**config.mk**
```make
export PLATFORM = ihp-sg13g2
export DESIGN_NAME = tdc_thermo_readout
export DESIGN_NICKNAME = d
export VERILOG_FILES = /design/src/rtl/tdc_thermo_readout.sv
export SDC_FILE = /design/constraint.sdc
export NUM_CORES = 1
export LEC_CHECK = 0
export BUFFER_PORTS_ARGS = -buffer_cell sg13g2_buf_2
export CAP_MARGIN = 20
export CORE_ASPECT_RATIO = 1.5
export CORE_MARGIN = 25
export CORE_UTILIZATION = 50
export CTS_BUF_LIST = sg13g2_buf_8
export DETAILED_ROUTE_END_ITERATION = 12
export PLACE_DENSITY = 0.74
export SLEW_MARGIN = 20
export SYNTH_ARGS = -nofsm -noshare
export SYNTH_HDL_FRONTEND = slang
export SYNTH_SLANG_ARGS = --single-unit
```
**constraint.sdc**
```tcl
create_clock -name clk -period 2.6 [get_ports clk]
set_input_delay 0.13 -clock clk [delete_from_list [all_inputs] [get_ports clk]]
set_output_delay 0.13 -clock clk [all_outputs]
set_load 0.02 [all_outputs]
```
**src/rtl/tdc_thermo_readout.sv**
```systemverilog
// tdc_thermo_readout
// Reader side of the tapped-delay-line TDC. On a sample request the
// thermometer code from the delay line is captured, single-bit bubbles are
// removed with a three-tap majority vote, the corrected code is reduced to a
// tap count, and one status+count byte is offered on a valid/ready port.
//
// out_data layout: {bubble, sat, count[5:0]}
//   bubble : the majority vote changed at least one captured bit
//   sat    : every tap was set, so the edge ran past the end of the line
//   count  : number of set taps after correction (0 is a legal result)
//
// Pipeline timing, relative to the accepting edge T:
//   T   : IDLE -> CAPT, therm captured
//   T+1 : CAPT -> FIX,  bubble correction registered
//   T+2 : FIX  -> CNT,  popcount registered
//   T+3 : CNT  -> HOLD, result byte and out_valid registered
//   HOLD waits for out_valid & out_ready, then returns to IDLE.
// rst_n is an active-high synchronous reset despite its name; it is kept for
// compatibility with the surrounding delay-line blocks.

module tdc_thermo_readout #(
  parameter int N_DELAY = 32,
  parameter int CW      = 6
) (
  input  logic               clk,
  input  logic               rst_n,
  input  logic               sample,
  input  logic [N_DELAY-1:0] therm,
  output logic               out_valid,
  input  logic               out_ready,
  output logic [7:0]         out_data,
  output logic               busy,
  output logic               overrun
);

  typedef enum logic [2:0] {
    IDLE = 3'd0,
    CAPT = 3'd1,
    FIX  = 3'd2,
    CNT  = 3'd3,
    HOLD = 3'd4
  } state_t;

  state_t             state;

  // Pipeline registers: raw capture, corrected code, bubble flag, tap count.
  logic [N_DELAY-1:0] cap_reg;
  logic [N_DELAY-1:0] fix_reg;
  logic               bub_reg;
  logic [CW-1:0]      cnt_reg;

  // Combinational results feeding the pipeline registers.
  logic [N_DELAY+1:0] cap_ext;
  logic [N_DELAY-1:0] fix_next;
  logic [CW-1:0]      pop_count;
  logic               sat_flag;

  // The line is padded with a virtual 1 before tap 0 and a virtual 0 after
  // the last tap, so the end taps vote exactly like interior ones.
  assign cap_ext = {1'b0, cap_reg, 1'b1};

  // Three-tap majority vote removes isolated 0s inside the run of 1s and
  // isolated 1s beyond it.
  always_comb begin
    fix_next = '0;
    for (int i = 0; i < N_DELAY; i++) begin
      fix_next[i] = (cap_ext[i]   & cap_ext[i+1]) |
                    (cap_ext[i]   & cap_ext[i+2]) |
                    (cap_ext[i+1] & cap_ext[i+2]);
    end
  end

  // Tap count of the corrected code; after correction this is the edge position.
  always_comb begin
    pop_count = '0;
    for (int i = 0; i < N_DELAY; i++) begin
      pop_count = pop_count + CW'(fix_reg[i]);
    end
  end

  // Saturation: the corrected count covers the whole delay line.
  assign sat_flag = (cnt_reg == CW'(N_DELAY));

  // Measurement sequencer with registered status outputs and sticky overrun.
  always_ff @(posedge clk) begin
    if (rst_n) begin
      state     <= IDLE;
      cap_reg   <= '0;
      fix_reg   <= '0;
      bub_reg   <= 1'b0;
      cnt_reg   <= '0;
      out_valid <= 1'b0;
      out_data  <= 8'h00;
      busy      <= 1'b0;
      overrun   <= 1'b0;
    end else begin
      if (sample && (state != IDLE)) begin
        overrun <= 1'b1;
      end

      case (state)
        IDLE: begin
          if (sample) begin
            cap_reg <= therm;
            busy    <= 1'b1;
            state   <= CAPT;
          end
        end

        CAPT: begin
          fix_reg <= fix_next;
          bub_reg <= (fix_next != cap_reg);
          state   <= FIX;
        end

        FIX: begin
          cnt_reg <= pop_count;
          state   <= CNT;
        end

        CNT: begin
          out_data  <= {bub_reg, sat_flag, cnt_reg};
          out_valid <= 1'b1;
          state     <= HOLD;
        end

        HOLD: begin
          if (out_valid && out_ready) begin
            out_valid <= 1'b0;
            busy      <= 1'b0;
            state     <= IDLE;
          end
        end

        default: begin
          out_valid <= 1'b0;
          busy      <= 1'b0;
          state     <= IDLE;
        end
      endcase
    end
  end

endmodule

```
# After elaboration in Yosys (flattened, before gate mapping)
# Cells that the tools add are included.
op_classes:
  n_addsub: 31
  eq_ne: 8
  mux: 7
  bitwise: 125
  reduce_logical: 10
op_table:
  columns: ["operator", "n"]
  rows:
  - ["6-bit by 1-bit adder with 6-bit output", 26]
  - ["1-bit bitwise OR", 62]
  - ["1-bit AND", 61]
  - ["32-bit inequality test", 1]
  - ["3-bit case mux with 5 select lines", 1]
  - ["5-bit by 1-bit adder with 6-bit output", 1]
  - ["3-bit by 2-bit == test with 1-bit output (second input constant)", 2]
  - ["6-bit == test (second input constant)", 1]
  - ["3-bit two-way mux", 2]
  - ["1-bit case mux with 3 select lines", 2]
  - ["2-bit AND reduction", 3]
  - ["3-bit OR reduction", 2]
  - ["4-bit by 1-bit adder with 5-bit output", 1]
  - ["3-bit by 1-bit adder with 4-bit output", 1]
  - ["2-bit inequality test (second input constant)", 2]
  - ["2-bit by 1-bit adder with 3-bit output", 1]
  - ["3-bit by 1-bit == test with 1-bit output (second input constant)", 1]
  - ["3-bit == test (second input constant)", 1]
  - ["3-bit zero test", 1]
  - ["3-bit AND reduction", 1]
  - ["3-bit nonzero test", 1]
  - ["1-bit by 1-bit adder with 2-bit output", 1]
  - ["1-bit logical AND", 2]
  - ["1-bit two-way mux", 2]
  - ["1-bit inverter", 2]
word_totals:
  ff_bits: 85
  input_bits: 36
  out_inout_bits: 11
  elab_cells: 190

# Depth between registers and ports, before layout
# Gate-level depths: netlist of run 1.
depth:
  depth_word: 31
  mapped_depth: 16
  ltp_nobuf: 13

# Worst setup path after synthesis of run 1
# No wires, ideal clock.
synth_path:
  path_kind: "reg2reg"
  start: "register fix_reg[7]"
  end: "register cnt_reg[3]"
  setup_time_ns: 0.120
  t_arrival_ns: 2.362
  required_time_ns: 2.480
  setup_slack_ns: 0.118
  path_stages_with_launch: 16
  synth_period_minus_slack_ns: 2.482
  cell_sequence: "dfrbpq_1 -> buf_8 -> xnor2_1 -> mux2_2 -> a22oi_1 -> nand2_2 -> nor4_2 -> xor2_1 -> a21oi_2 -> mux2_1 -> a221oi_1 -> buf_2 -> xor2_1 -> nor4_2 -> a221oi_1 -> and4_1"
synth_between:
  elab_chain_cells: 25
synth_rtl:
  columns: ["element", "line", "rtl"]
  rows:
  - ["start: declaration", "48", "logic [N_DELAY-1:0] fix_reg;"]
  - ["start signal: assignment", "111", "fix_reg <= fix_next;"]
  - ["6-bit by 1-bit adder with 6-bit output (25 in a row)", "77", "pop_count = pop_count + CW'(fix_reg[i]);"]
  - ["end signal: assignment", "117", "cnt_reg <= pop_count;"]
  - ["end: declaration", "50", "logic [CW-1:0] cnt_reg;"]
# No other way between the ends.
# A chain may end at the register's enable or synchronous reset.

# Worst setup path after layout of run 1
layout_path:
  start: "register fix_reg[25]"
  end: "register cnt_reg[3]"
layout_between:
  elab_chain_cells: 7
layout_rtl:
  columns: ["element", "line"]
  rows:
  - ["6-bit by 1-bit adder with 6-bit output (7 in a row)", "77"]
# No other way between the ends.

==> results of run 1 <==
==> cells by family (layout without fill, tap and decap cells) <==
kind of cell / Yosys count / in the layout / synth area share
simple gates: 340 / 340 / 0.263
compound gates: 233 / 233 / 0.198
buf+inv: 120 / 219 / 0.0821
flops: 85 / 85 / 0.375
xor+xnor: 52 / 52 / 0.0679
mux: 8 / 8 / 0.0132
other cells: 1 / 85 / 0.000653
==> synth_stat cells, drive strengths merged (10+ instances only) <==
| master | count |
|---|---|
| nor4 | 15 |
| xor2 | 11 |
| o21ai | 83 |
| nand3 | 32 |
| nand2 | 119 |
| xnor2 | 41 |
| nand2b | 19 |
| a22oi | 10 |
| or2 | 10 |
| nor3 | 24 |
| and2 | 15 |
| buf | 87 |
| nor2 | 58 |
| dfrbpq | 85 |
| nor2b | 15 |
| a21oi | 128 |
| nand4 | 12 |
| inv | 33 |
==> cell usage in the layout, fill, tap and decap left out, types with 11 or more instances in the layout <==
cell type and count:
a21oi_1 126, nand2_1 118, buf_1 94, tiehi 85, o21ai_1 83, dfrbpq_1 83, buf_2 60, nor2_1 57
inv_1 44, xnor2_1 41, nand3_1 32, nor3_1 23, nand2b_1 19, buf_8 19, nor2b_1 15, and2_1 15
nor4_1 13, nand4_1 12, xor2_1 11
==> layer usage <==
layer / vias to the layer above / part of all wire / global-route usage
Metal1: 3192 / - / -
Metal2: 2512 / 0.59 / 0.189
Metal3: 141 / 0.37 / 0.0890
Metal4: 0 / 0.042 / 0
Metal5: - / 0 / 0
==> power groups by stage <==
| stage | combinational (mW) | clock (mW) | sequential, mW |
|---|---|---|---|
| after floorplan | 1.45 | 0 | 1.97 |
| after global placement | 1.63 | 0 | 2.02 |
| after detailed placement | 1.67 | 0 | 2.02 |
| after CTS | 1.68 | 0.864 | 2.01 |
| after global routing | 2.08 | 0.918 | 2.02 |
| final | 1.89 | 0.838 | 2.01 |
==> cell type report <==
class / count / share of cell area
inverters: 33 / 0.0141
flip-flops and latches: 85 / 0.326
repair buffers: 158 / 0.102
tie cells: 85 / 0.0483
multi-input cells: 633 / 0.473
clock buffers: 17 / 0.0314
clock inverters: 11 / 0.00469
==> path summary, 6_finish.rpt <==
kind | endpoint | slack [ns] | depth (start not counted)
max | cnt_reg[3]$_SDFFE_PP0P_ | 0.12 | 16
min | cap_reg[3]$_SDFFE_PP0P_ | 0.07 | 3
max reg2reg | cnt_reg[3]$_SDFFE_PP0P_ | 0.12 | 16
min reg2reg | overrun$_SDFFE_PP0P_ | 0.28 | 2
==> critical path, stage by stage (launching register included) <==
cell and delay [ns]:
dfrbpq_1 0.21, xnor2_1 0.12, buf_8 0.11, buf_2 0.08, nor4_1 0.05, nor4_1 0.19
nand4_1 0.18, o21ai_1 0.16, nand3_1 0.16, a21oi_2 0.10, mux2_1 0.18, a221oi_1 0.20
xor2_1 0.15, buf_2 0.12, nor4_2 0.04, a221oi_1 0.15, and4_1 0.16
==> stage by stage <==
step | instance area [sq um] | std cells | TNS, ns | utilization
final | 12800 | 1022 | 0 | 0.594
after global routing | 12800 | 1022 | -0.103 | 0.594
after CTS | 12500 | 1000 | 0 | 0.583
after detailed placement | 12000 | 964 | -0.101 | 0.559
after global placement | 12000 | 964 | -0.0163 | 0.559
after floorplan | 11700 | 923 | 0 | -
==> timing repair <==
action                     in CTS  in global routing
gates cloned                    0                  0
hold buffers                    0                  0
pin swaps                       3                 24
setup endpoints to repair       4                  5
setup buffers                   8                 24
gates resized for setup         0                 11
==> results by group, run 1 <==
Outcome
  – Outcome: finished with violations
  – Failing checks: max-fanout violations

Timing
  – Pins over their fanout limit: 1
  – Min Hold Slack: 0.0682 ns
  – Worst-Margin Slew: between 0.2 and 0.3 ns
  – Final Cycle Share: 0.954
  – Slew HR: 0.887
  – Min cycle time layout: 2.48 ns
  – Final hold vios: 0
  – PnR worst setup slack: between 0.1 and 0.15 ns
  – Fin Clk Skew: 0.00608 ns
  – Number of setup violations in the final report: 0
  – RSZ-0062 raised after global routing: yes
  – Slew Viols, Final: 0
  – Max Clk Rate: about 400 MHz

Critical path
  – Crit-path max FO: 7
  – Critical Path Start: fix_reg[25]$_SDFFE_PP0P_
  – Worst setup SP type: flip-flop
  – Worst EP arrival: 2.59 ns
  – CP endpoint kind: flip-flop
  – Kind of critical path: reg2reg
  – RR Startpoint: fix_reg[25]$_SDFFE_PP0P_
  – CP required: 2.71 ns

Route
  – Antenna Violating Nets Remaining: 0
  – Wire length on Metal2: about 12 mm
  – Metal3 wire length: 7.31 mm
  – First-pass detailed-route iteration total: 7
  – DRT iter0 DRCs: 320
  – Drt via density: approximately 5.7
  – Routed len/inst: a little under 20 um
  – Metal4 Routed Length: 833 um
  – DRC: 0
  – Via count: 5845
  – Routed WL: 19.8 mm

Clock tree
  – Worst skew pair latency: 0.23 ns
  – Reg clk slew, reported paths: approximately 0.03 ns
  – CTS tree: built
  – # H-tree levels: 4
  – Maximum buffer depth of the clock tree: 2
  – Number of clock sinks: 85
  – Cts bufs inserted: 17
  – CTS root buffer: buf_8

Finish
  – Number of diodes: 0
  – Final #Nets: 1049
  – FF/Latch Area: 0.00417 sq mm
  – Multi-input logic area: around 0.006 sq mm
  – Fillers: 1272
  – Share of cells above drive strength 1: 0.0900
  – P&R area growth vs syn: 14.9%

Synth
  – Area leader, netlist: dfrbpq_1
  – Netlist cell types: 35
  – Synth Instances: between 800 and 900
  – Synth Flop Type: dfrbpq_1
  – Synthesized area: approximately 0.011 sq mm
  – #FFs+latches synth: 85
  – Synth warnings: 1
  – Synth Area per Inst: 13.2 sq um
  – Sequential area share after synthesis: 0.375
  – Most area-consuming cells after synthesis: dfrbpq_1 37%, a21oi_1 10%, nand2_1 7.7%
  – Post-synth top area share: 0.375

Hold path
  – Worst Hold Class: in2reg
  – HP Start: therm[3]

Die
  – Die Wd: 172 um
  – Top Ports: between 40 and 50
  – Initial core utilization: 0.517
  – Die area: ~0.040 sq mm
  – Rows: 47
  – Die H: 233 um
  – Core area: 0.0215 sq mm
  – Tap cells: 0

Power
  – Cell Pwr Density: 371 mW/mm^2
  – Switching Share: 0.304
  – Clock power share: 0.177
  – Net switching power: about 1.4 mW
  – P_int: 3.30 mW
  – Pwr Total: 4.74 mW
  – Peak VDD IR: 7.15 mV
  – Seq pwr share: 0.424
  – P_leak: 579 nW
  – Comb power frac: 0.399

Global routing
  – Largest net degree at the start of global routing: 17
  – First-pass GRT wire length: 31.5 mm
  – GR Overflow Total: 0
  – Gr usage total: 0.0671
  – Vias in the first global route: about 5300
  – Initial antenna violation count: 0

Job
  – # Max-Cap Violations: 0

Place
  – Post-DP HPWL: about 15 mm
  – Dpl ws: -0.0724 ns
  – Placer Congestion: 0.503
  – PortBufs: 46
(Power assumes the default switching activity.)
==> run 2, diff against run 1 <==
--- a/config.mk
+++ b/config.mk
@@ -7,12 +7,14 @@
 export LEC_CHECK = 0
 export BUFFER_PORTS_ARGS = -buffer_cell sg13g2_buf_2
 export CAP_MARGIN = 20
+export CELL_PAD_IN_SITES_DETAIL_PLACEMENT = 0
+export CELL_PAD_IN_SITES_GLOBAL_PLACEMENT = 1
 export CORE_ASPECT_RATIO = 1.5
 export CORE_MARGIN = 25
-export CORE_UTILIZATION = 50
+export CORE_UTILIZATION = 44
 export CTS_BUF_LIST = sg13g2_buf_8
 export DETAILED_ROUTE_END_ITERATION = 12
-export PLACE_DENSITY = 0.74
+export PLACE_DENSITY = 0.82
 export SLEW_MARGIN = 20
 export SYNTH_ARGS = -nofsm -noshare
 export SYNTH_HDL_FRONTEND = slang
==> run 2 against run 1 <==
Effect of this change: the flow still finishes with violations (max-fanout violations); final cell count fell by 0.59%; sequential share of layout area up 0.21 points; highest routed layer unchanged; worst hold slack got worse by 0.039 ns; sequential power about the same; total power grew 0.16%; global-route usage decreased by 0.25 points; clock skew increased by 0.0031 ns; clock power up 2%; fmax decreased by 0.43%; critical path type unchanged; first-iteration DRC count rose by 0.94%.
==> results by group, run 2 (same netlist as run 1, synthesis figures left out) <==
Outcome
  – Outcome: finished with violations
  – Failing checks: max-fanout violations

Die
  – Rows: 51
  – Core area: approximately 0.025 sq mm
  – Die area: between 0.04 and 0.05 sq mm
  – Die H: 245 um
  – Die Wd: 180 um
  – Tap cells: 0
  – Initial core utilization: 0.447
  – Top Ports: 47

Power
  – P_leak: ~800 nW
  – Peak VDD IR: 7.53 mV
  – Cell Pwr Density: 374 mW/mm^2
  – Net switching power: 1.46 mW
  – Seq pwr share: 0.423
  – Comb power frac: 0.397
  – Clock power share: 0.180
  – Switching Share: 0.307
  – P_int: between 3 and 4 mW

Timing
  – Slew Viols, Final: 0
  – Max Clk Rate: 401 MHz
  – Number of setup violations in the final report: 0
  – Fin Clk Skew: 0.00916 ns
  – Worst-Margin Slew: approximately 0.33 ns
  – Pins over their fanout limit: 1
  – RSZ-0062 raised after global routing: yes
  – Final Cycle Share: 0.958
  – Setup_tns: 0 ns
  – Slew HR: 0.869
  – Final hold vios: 0
  – Min cycle time layout: 2.49 ns

Global routing
  – First-pass GRT wire length: between 30 and 40 mm
  – Largest net degree at the start of global routing: 17
  – Gr usage total: 0.0646
  – Initial antenna violation count: 0
  – GR Overflow Total: 0
  – Vias in the first global route: approximately 5600

Critical path
  – CP endpoint kind: flip-flop
  – CP required: 2.72 ns
  – Worst EP arrival: 2.61 ns
  – Crit-path max FO: 6
  – Kind of critical path: reg2reg
  – Worst setup SP type: flip-flop
  – Worst reg2reg setup slack: 0.11 ns

Clock tree
  – # H-tree levels: 4
  – Number of clock sinks: 85
  – Reg clk slew, reported paths: about 0.030 ns
  – Cts bufs inserted: 17
  – CTS Hold Bufs: 0
  – Maximum buffer depth of the clock tree: 2
  – CTS root buffer: buf_8
  – Worst skew pair latency: 0.24 ns
  – CTS tree: built

Place
  – Post-DP Area: 0.0121 sq mm
  – PortBufs: 46
  – Placer Congestion: 0.477
  – Post-DP HPWL: 16.2 mm
  – Placed Cells: 974

Route
  – Routed WL: between 20 and 25 mm
  – Metal4 Routed Length: about 740 um
  – DRC: 0
  – First-pass detailed-route iteration total: 6
  – Drt via density: 5.68
  – Wire length on Metal2: about 12 mm
  – DRT iter0 DRCs: 323
  – Routed len/inst: 20.0 um
  – Metal3 wire length: between 7 and 8 mm
  – Antenna Violating Nets Remaining: 0
  – Via count: 5770

Finish
  – P&R area growth vs syn: 14.2%
  – Finished Layout Cells: 1016
  – Most common cell after layout, fill and taps aside: a21oi_1
  – Final #Nets: 1043
  – Fillers: 1595
  – Share of cells above drive strength 1: 0.0866
  – Fin util: 0.510
  – Most frequent cells in the layout: 126 x a21oi_1, 118 x nand2_1, 91 x buf_1
  – Final instance area: 0.0127 sq mm
  – Number of diodes: 0

Hold path
  – Worst Hold Class: in2reg

Job
  – # Max-Cap Violations: 0
[run 2: routing by layer]
| metal | vias up | global-route usage | part of all wire |
|---|---|---|---|
| Metal1 | 3166 | - | - |
| Metal2 | 2498 | 0.183 | 0.60 |
| Metal3 | 106 | 0.0859 | 0.36 |
| Metal4 | 0 | 0 | 0.036 |
| Metal5 | - | 0 | 0 |
[run 2: worst max-delay path, stage by stage, from the launching register on]
cell,delay (ns)
dfrbpq_2,0.19
xnor2_1,0.22
xnor2_1,0.16
buf_2,0.11
a22oi_1,0.10
nand4_1,0.12
buf_2,0.12
o21ai_1,0.14
nand3_1,0.14
a21oi_2,0.10
mux2_1,0.18
a221oi_1,0.20
xor2_1,0.15
buf_2,0.12
nor4_2,0.04
a221oi_1,0.14
and4_1,0.15
[run 2: power by group through the flow]
| stage | logic, mW | registers (mW) | clock network [mW] |
|---|---|---|---|
| after global placement | 1.70 | 2.02 | 0 |
| after detailed placement | 1.72 | 2.03 | 0 |
| after CTS | 1.73 | 2.01 | 0.871 |
| after global routing | 2.08 | 2.02 | 0.924 |
| final | 1.89 | 2.01 | 0.852 |
| after floorplan | 1.45 | 1.97 | 0 |
[run 2: path summary, 6_finish.rpt]
| path | start | to | depth (start not counted) |
|---|---|---|---|
| worst max-delay path | fix_reg[27]$_SDFFE_PP0P_ | cnt_reg[3]$_SDFFE_PP0P_ | 16 |
| worst min-delay path | rst_n | state[2]$_SDFFE_PP0P_ | 2 |
| worst max register to register | fix_reg[27]$_SDFFE_PP0P_ | cnt_reg[3]$_SDFFE_PP0P_ | 16 |
| worst min register to register | out_data[5]$_SDFFE_PP0P_ | out_data[5]$_SDFFE_PP0P_ | 2 |
[run 2: what timing repair did]
item / in CTS / in global routing
pin swaps: 1 / 18
setup endpoints to repair: 1 / 5
gates resized for setup: 0 / 6
setup buffers: 0 / 14
[run 2: area by class of cell]
cell class	count	area, sq um	share of cell area
multi-input combinational	633	6030	0.476
sequential	85	4170	0.328
timing repair buffer	152	1230	0.0968
tie	85	617	0.0486
clock buffer	17	401	0.0316
inverter	33	180	0.0142
clock inverter	11	59.9	0.00472
[run 2: through the flow]
step	setup slack (ns)	hold slack [ns]	total power, mW
finish	0.109	0.0292	4.75
global route	-0.0493	0.000535	5.03
CTS	0.00519	0.00273	4.61
detailed placement	-0.0246	0.274	3.75
global placement	-0.00426	0.272	3.72
floorplan	0.118	0.236	3.42
